## src/rtl/bcd_time_pkg.sv

```systemverilog
// rtl/bcd_time_pkg.sv - shared BCD timekeeping constants and helper functions
package bcd_time_pkg;

  localparam logic [7:0] HOUR_MAX = 8'h23;
  localparam logic [7:0] NOON     = 8'h12;
  localparam logic [7:0] MIN_MAX  = 8'h59;

  // True when both nibbles hold a decimal digit.
  function automatic logic bcd_valid(input logic [7:0] b);
    return (b[7:4] <= 4'd9) && (b[3:0] <= 4'd9);
  endfunction

  // BCD h + 12, used for 01..11 PM -> 13..23.
  function automatic logic [7:0] bcd_add12(input logic [7:0] h);
    logic [4:0] u;
    logic [3:0] t;
    u = {1'b0, h[3:0]} + 5'd2;
    t = h[7:4] + 4'd1;
    if (u > 5'd9) begin
      u = u - 5'd10;
      t = t + 4'd1;
    end
    return {t, u[3:0]};
  endfunction

  // BCD h - 12, used for 13..23 -> 01..11.
  function automatic logic [7:0] bcd_sub12(input logic [7:0] h);
    logic [3:0] u;
    logic [3:0] t;
    if (h[3:0] >= 4'd2) begin
      u = h[3:0] - 4'd2;
      t = h[7:4] - 4'd1;
    end else begin
      u = h[3:0] + 4'd8;
      t = h[7:4] - 4'd2;
    end
    return {t, u};
  endfunction

  // Next 24h BCD hour; 23 wraps to 00.
  function automatic logic [7:0] bcd_hour_inc(input logic [7:0] h);
    logic [7:0] n;
    if (h == HOUR_MAX) begin
      n = 8'h00;
    end else if (h[3:0] == 4'd9) begin
      n = {h[7:4] + 4'd1, 4'd0};
    end else begin
      n = {h[7:4], h[3:0] + 4'd1};
    end
    return n;
  endfunction

endpackage

```

## src/rtl/hour_fmt_conv.sv

```systemverilog
// rtl/hour_fmt_conv.sv - combinational 24h hour to 24h/12h display conversion
module hour_fmt_conv
  import bcd_time_pkg::*;
(
  input  logic [7:0] h24,
  input  logic       mode_12h,
  output logic [7:0] q_out,
  output logic       pm
);

  // Map the stored 24h hour onto the selected display format.
  always_comb begin
    q_out = h24;
    pm    = 1'b0;
    if (mode_12h) begin
      if (h24 == 8'h00) begin
        q_out = NOON;
      end else if (h24 == NOON) begin
        pm    = 1'b1;
      end else if (h24 > NOON) begin
        q_out = bcd_sub12(h24);
        pm    = 1'b1;
      end
    end
  end

endmodule

```

## src/rtl/bcd_hour24.sv

```systemverilog
// rtl/bcd_hour24.sv - BCD hours counter with 24h/12h display, load validation and day carry
module bcd_hour24
  import bcd_time_pkg::*;
#(
  parameter logic [7:0] RESET_HOUR = 8'h00
) (
  input  logic       clk,
  input  logic       reset,
  input  logic [7:0] data,
  input  logic       load,
  input  logic       load_pm,
  input  logic       c_in,
  input  logic       mode_12h,
  output logic [7:0] q_out,
  output logic       pm,
  output logic       c_out,
  output logic       load_err
);

  logic [7:0] h24_q, h24_d;
  logic       load_err_q, load_err_d;

  logic [7:0] load_h24;
  logic       load_ok;
  logic [7:0] chk_q;
  logic       chk_pm;

  // Candidate 24h value for a load, before validation.
  always_comb begin
    load_h24 = data;
    if (mode_12h) begin
      if (data == NOON) begin
        load_h24 = load_pm ? NOON : 8'h00;
      end else if (load_pm) begin
        load_h24 = bcd_add12(data);
      end
    end
  end

  // Converting the candidate back to 12h must reproduce the requested hour and AM/PM.
  hour_fmt_conv u_load_chk (
    .h24      (load_h24),
    .mode_12h (1'b1),
    .q_out    (chk_q),
    .pm       (chk_pm)
  );

  // Accept only legal BCD hours for the active format.
  always_comb begin
    load_ok = 1'b0;
    if (bcd_valid(data)) begin
      if (mode_12h) begin
        load_ok = (data >= 8'h01) && (data <= NOON) &&
                  (chk_q == data) && (chk_pm == load_pm);
      end else begin
        load_ok = (data <= HOUR_MAX);
      end
    end
  end

  // Next state: load beats c_in; a rejected load still swallows c_in.
  always_comb begin
    h24_d      = h24_q;
    load_err_d = 1'b0;
    if (load) begin
      if (load_ok) begin
        h24_d = load_h24;
      end else begin
        load_err_d = 1'b1;
      end
    end else if (c_in) begin
      h24_d = bcd_hour_inc(h24_q);
    end
  end

  // State registers with asynchronous reset.
  always_ff @(posedge clk or posedge reset) begin
    if (reset) begin
      h24_q      <= RESET_HOUR;
      load_err_q <= 1'b0;
    end else begin
      h24_q      <= h24_d;
      load_err_q <= load_err_d;
    end
  end

  hour_fmt_conv u_disp (
    .h24      (h24_q),
    .mode_12h (mode_12h),
    .q_out    (q_out),
    .pm       (pm)
  );

  assign c_out    = c_in & ~load & (h24_q == HOUR_MAX);
  assign load_err = load_err_q;

endmodule

```

## config.mk

```make
export PLATFORM = asap7
export DESIGN_NAME = bcd_hour24
export DESIGN_NICKNAME = d
export VERILOG_FILES = /design/src/rtl/bcd_time_pkg.sv /design/src/rtl/hour_fmt_conv.sv /design/src/rtl/bcd_hour24.sv
export SDC_FILE = /design/constraint.sdc
export NUM_CORES = 1
export LEC_CHECK = 0
export BUFFER_PORTS_ARGS = -buffer_cell BUFx2_ASAP7_75t_R
export CAP_MARGIN = 0
export CORE_ASPECT_RATIO = 1.1
export CORE_MARGIN = 3
export CORE_UTILIZATION = 48
export CORNER = BC
export CTS_CLUSTER_DIAMETER = 25
export DETAILED_ROUTE_END_ITERATION = 10
export PLACE_DENSITY_LB_ADDON = 0.08
export SLEW_MARGIN = 20
export SYNTH_ARGS = -nofsm -noshare
export SYNTH_HDL_FRONTEND = slang
export SYNTH_SLANG_ARGS = --single-unit
export TNS_END_PERCENT = 20
```

## constraint.sdc

```tcl
# times in ps, capacitances in fF
create_clock -name clk -period 370 [get_ports clk]
set_input_delay 74 -clock clk [delete_from_list [all_inputs] [get_ports clk]]
set_output_delay 74 -clock clk [all_outputs]
set_load 1 [all_outputs]
```

==> parameters.txt <==
Parameter                              Value

Floorplan
  Number of rows in the core area ... 23
  Starting utilization of the core area ... approximately half
  Core Area ... roughly 37 µm²
  Number of top-level pins ... 25
  Horiz. Die Dim ... about 12 µm
  Die Span Y ... ~13 µm
  Floorplan die area ... 151 µm²

Setup path
  Launch point of the worst path ... data[3]
  Critical Path Source Type ... input port
  Endpoint arrival time on the critical path ... between 300 and 400 ps
  Critical path cell sequence ... BUFx2 -> OR4x1 -> OR5x1 -> OR3x1 -> NAND3x1 -> AO211x2 -> AO31x2 -> AND2x2 -> AO221x2
  Kind of critical path ... in -> reg
  Max stage delay on crit path ... between 40 and 50 ps
  Slowest cell on the critical path ... OR5x1_ASAP7_75t_R
  Reg-to-reg critical path endpoint ... h24_q[4]
  Kind of end point of the critical path ... flop
  Length in cells of the worst reg-to-reg path ... 6
  Data required time at the worst endpoint ... between 300 and 400 ps
  Crit path max fanout ... 11
  Worst reg2reg setup slack ... approximately 150 ps
  Reg-to-reg startpoint ... h24_q[2]

Timing
  Upper clock frequency limit ... approximately 3.3 GHz
  Endpoints failing hold ... 0
  Post-layout min period ... about 300 ps
  Final setup violating endpoints ... 0
  Final slew viol count ... 0
  Worst rel slew slack ... about three quarters
  Sum of negative setup slack ... 0 ps
  Clock Skews ... roughly 1.4 ps
  Slew at the pin closest to its max-slew limit ... just under 80 ps
  RSZ-0062 raised after global routing ... no
  Post-route clock period utilization ... about four fifths
  Final setup margin ... 68.3 ps

Finish
  Total of fill cells in the finished design ... between 200 and 250
  Multi-input gate area in the final layout ... 13.3 µm²
  Final cell count without fillers ... 233
  Layout overhead on the synthesized area ... 13.4%
  Net count, final ... 202
  Number of antenna cells inserted ... 0
  Post-layout utilization of the core ... 58.4%
  Share of cells above drive strength 1 ... 36.4%
  Area used by sequential logic in the layout ... roughly 3.4 µm²

Global routing
  Total overflow reported by the global router ... 0
  Maximum number of pins on one net before global-route repair ... 13
  Via count of the first global-routing pass ... 1403
  Global-route usage over all layers ... under 10%
  Wire length of the first global-routing pass ... between 600 and 700 µm

Synthesis
  Post-synthesis async set-or-reset flop share ... between 90% and 100%
  Most common library cells after synthesis ... INVx1_ASAP7_75t_R (22), BUFx2_ASAP7_75t_R (14), NOR2x1_ASAP7_75t_R (13)
  Share of the synthesized area in the top cell type ... 18.0%
  Netlist area before placement ... between 15 and 20 µm²
  Post-synthesis adder-cell area fraction ... 0%
  Seq cells post-synth ... 9
  Mean instance size in the synthesized netlist ... 0.114 µm²
  Distinct cell type count after synthesis ... 37
  Most used flip-flop cell after synthesis ... DFFASRHQNx1_ASAP7_75t_R
  Post-synthesis compound-gate area fraction ... approximately 33%
  Syn. warnings ... 1
  Post-synthesis share of cell area spent on xor and xnor gates ... slightly below 7%
  Area leader, netlist ... DFFASRHQNx1_ASAP7_75t_R
  Sequential share of the synthesized area ... about 18%
  Basic-gate share of the synthesized area counting and, or, nand and nor cells ... between 30 and 40%
  Main area contributors after synthesis ... DFFASRHQNx1_ASAP7_75t_R (18%), NOR2x1_ASAP7_75t_R (6.0%), XNOR2x2_ASAP7_75t_R (5.9%)
  Cell with the most instances after synthesis ... INVx1_ASAP7_75t_R
  Dominant combinational cell family by area after synthesis ... compound AO/OA/AOI/OAI gates
  Post-synthesis cell count ... between 150 and 200

CTS
  Number of resized instances in the post-cts repair step ... 0
  Clock buffers created by TritonCTS ... 3
  CTS tree ... built
  Clk Latency, worst-skew pair ... between 20 and 30 ps
  CTS Hold Bufs ... 0
  Clock tree root buffer cell ... BUFx2_ASAP7_75t_R
  Maximum root-to-sink buffer count ... 2
  Clock Pin Slew Worst Setup and Hold Paths ... approximately 14 ps
  Number of levels the H-tree was split into ... 1
  Clock Sink Count ... 9
  Post-CTS setup-driven buffer insertion count ... 0

Status
  Outcome ... finished clean

Run
  Max-cap check violation count ... 0

Route
  Routed via count divided by cell count ... roughly 6.5
  Routed M4 length ... ~48 µm
  WL M2 ... around 150 µm
  Residual DRC count ... 0
  Number of design-rule violations left by the first detailed-router iteration ... 29
  Via total after detailed routing ... roughly 1500
  M3 Wirelength ... approximately 200 µm
  Post-detailed-route count of antenna-violating nets ... 0
  Routed wirelength normalized by instance count ... 1.77 µm
  Detailed-routing iteration count for the pre-antenna-repair pass ... 4
  DRT Wirelength ... between 400 and 500 µm

Power and ir drop
  Final total power ... around 0.25 mW
  Pwr Density ... roughly 12000 nW/µm²
  VDD IR-drop max ... around 2500 µV
  Leakage power of the design ... approximately 11 nW

Hold path
  HP Class ... in -> async

Placement
  Count of buffers from port buffering ... 24
  Number of cells in the design after placement ... 229
  Worst-case setup slack after placement ... between 30 and 40 ps
  Placed wire-length estimate ... roughly 350 µm
  GPL Wtd Cong ... around 0.5
## sequential cells by signal, indices dropped and copies added, names as in the netlist
signal	count
h24_q	8
load_err	1
## report_power, final
part / leakage, nW / switching, mW / internal, mW
Sequential: 1.03 / 0.0289 / 0.0483
Clock: 0.174 / 0.0132 / 0.0143
Combinational: 10.2 / 0.0630 / 0.0835
Total: 11.4 / 0.105 / 0.146
## layout by cell type, fill, tap and decap left out, types with 7 or more instances in the layout
cell type | Yosys | routed
NOR2x1_ASAP7_75t_R | 13 | 13
BUFx2_ASAP7_75t_R | 14 | 28
DFFASRHQNx1_ASAP7_75t_R | 9 | 9
XNOR2x2_ASAP7_75t_R | 7 | 7
OR3x1_ASAP7_75t_R | 9 | 9
INVx1_ASAP7_75t_R | 22 | 22
AND3x1_ASAP7_75t_R | 8 | 8
TIEHIx1_ASAP7_75t_R | 1 | 9
NAND2x1_ASAP7_75t_R | 9 | 9
## worst max-delay path by stage
stage,slack [ps],cells past startpoint,to
after floorplan,70,10,h24_q[4]
after global placement,43,9,h24_q[4]
after detailed placement,39,9,h24_q[1]
after CTS,69,9,h24_q[1]
after global routing,60,6,q_out[3]
final,68,9,h24_q[1]
## layout make-up
type,count,share of cell area (%)
Inverter,23,4.74
Sequential cell,9,15.8
Clock buffer,4,1.35
Tie cell,9,1.83
Timing Repair Buffer,24,8.12
Multi-Input combinational cell,118,61.9
Tap cell,46,6.23
## routing by layer
metal	global-route usage, %	share of wire (%)
M2	6.25	36
M6	0	0
M4	1.60	12
M5	1.41	3.1
M7	0	0
M3	6.47	49
## worst max-delay path, delay by kind of cell
family                 cells  cell delay (ps)
AO/OA/AOI/OAI              3               75
AND/OR/NAND/NOR            5              144
buffers and inverters      1               21
## through the flow
stage | hold WS [ps] | area (µm²)
finish | 55.3 | 21.5
global route | 56.4 | 21.5
CTS | 55.6 | 21.5
detailed placement | 61.7 | 21.2
global placement | 61.2 | 21.2
floorplan | 54.8 | 19.3
## logic make-up after synthesis
family / Yosys count
xor+xnor: 8
simple gates: 62
compound gates: 48
buf+inv: 39
flops: 9
other cells: 1
(Power assumes the default switching activity.)
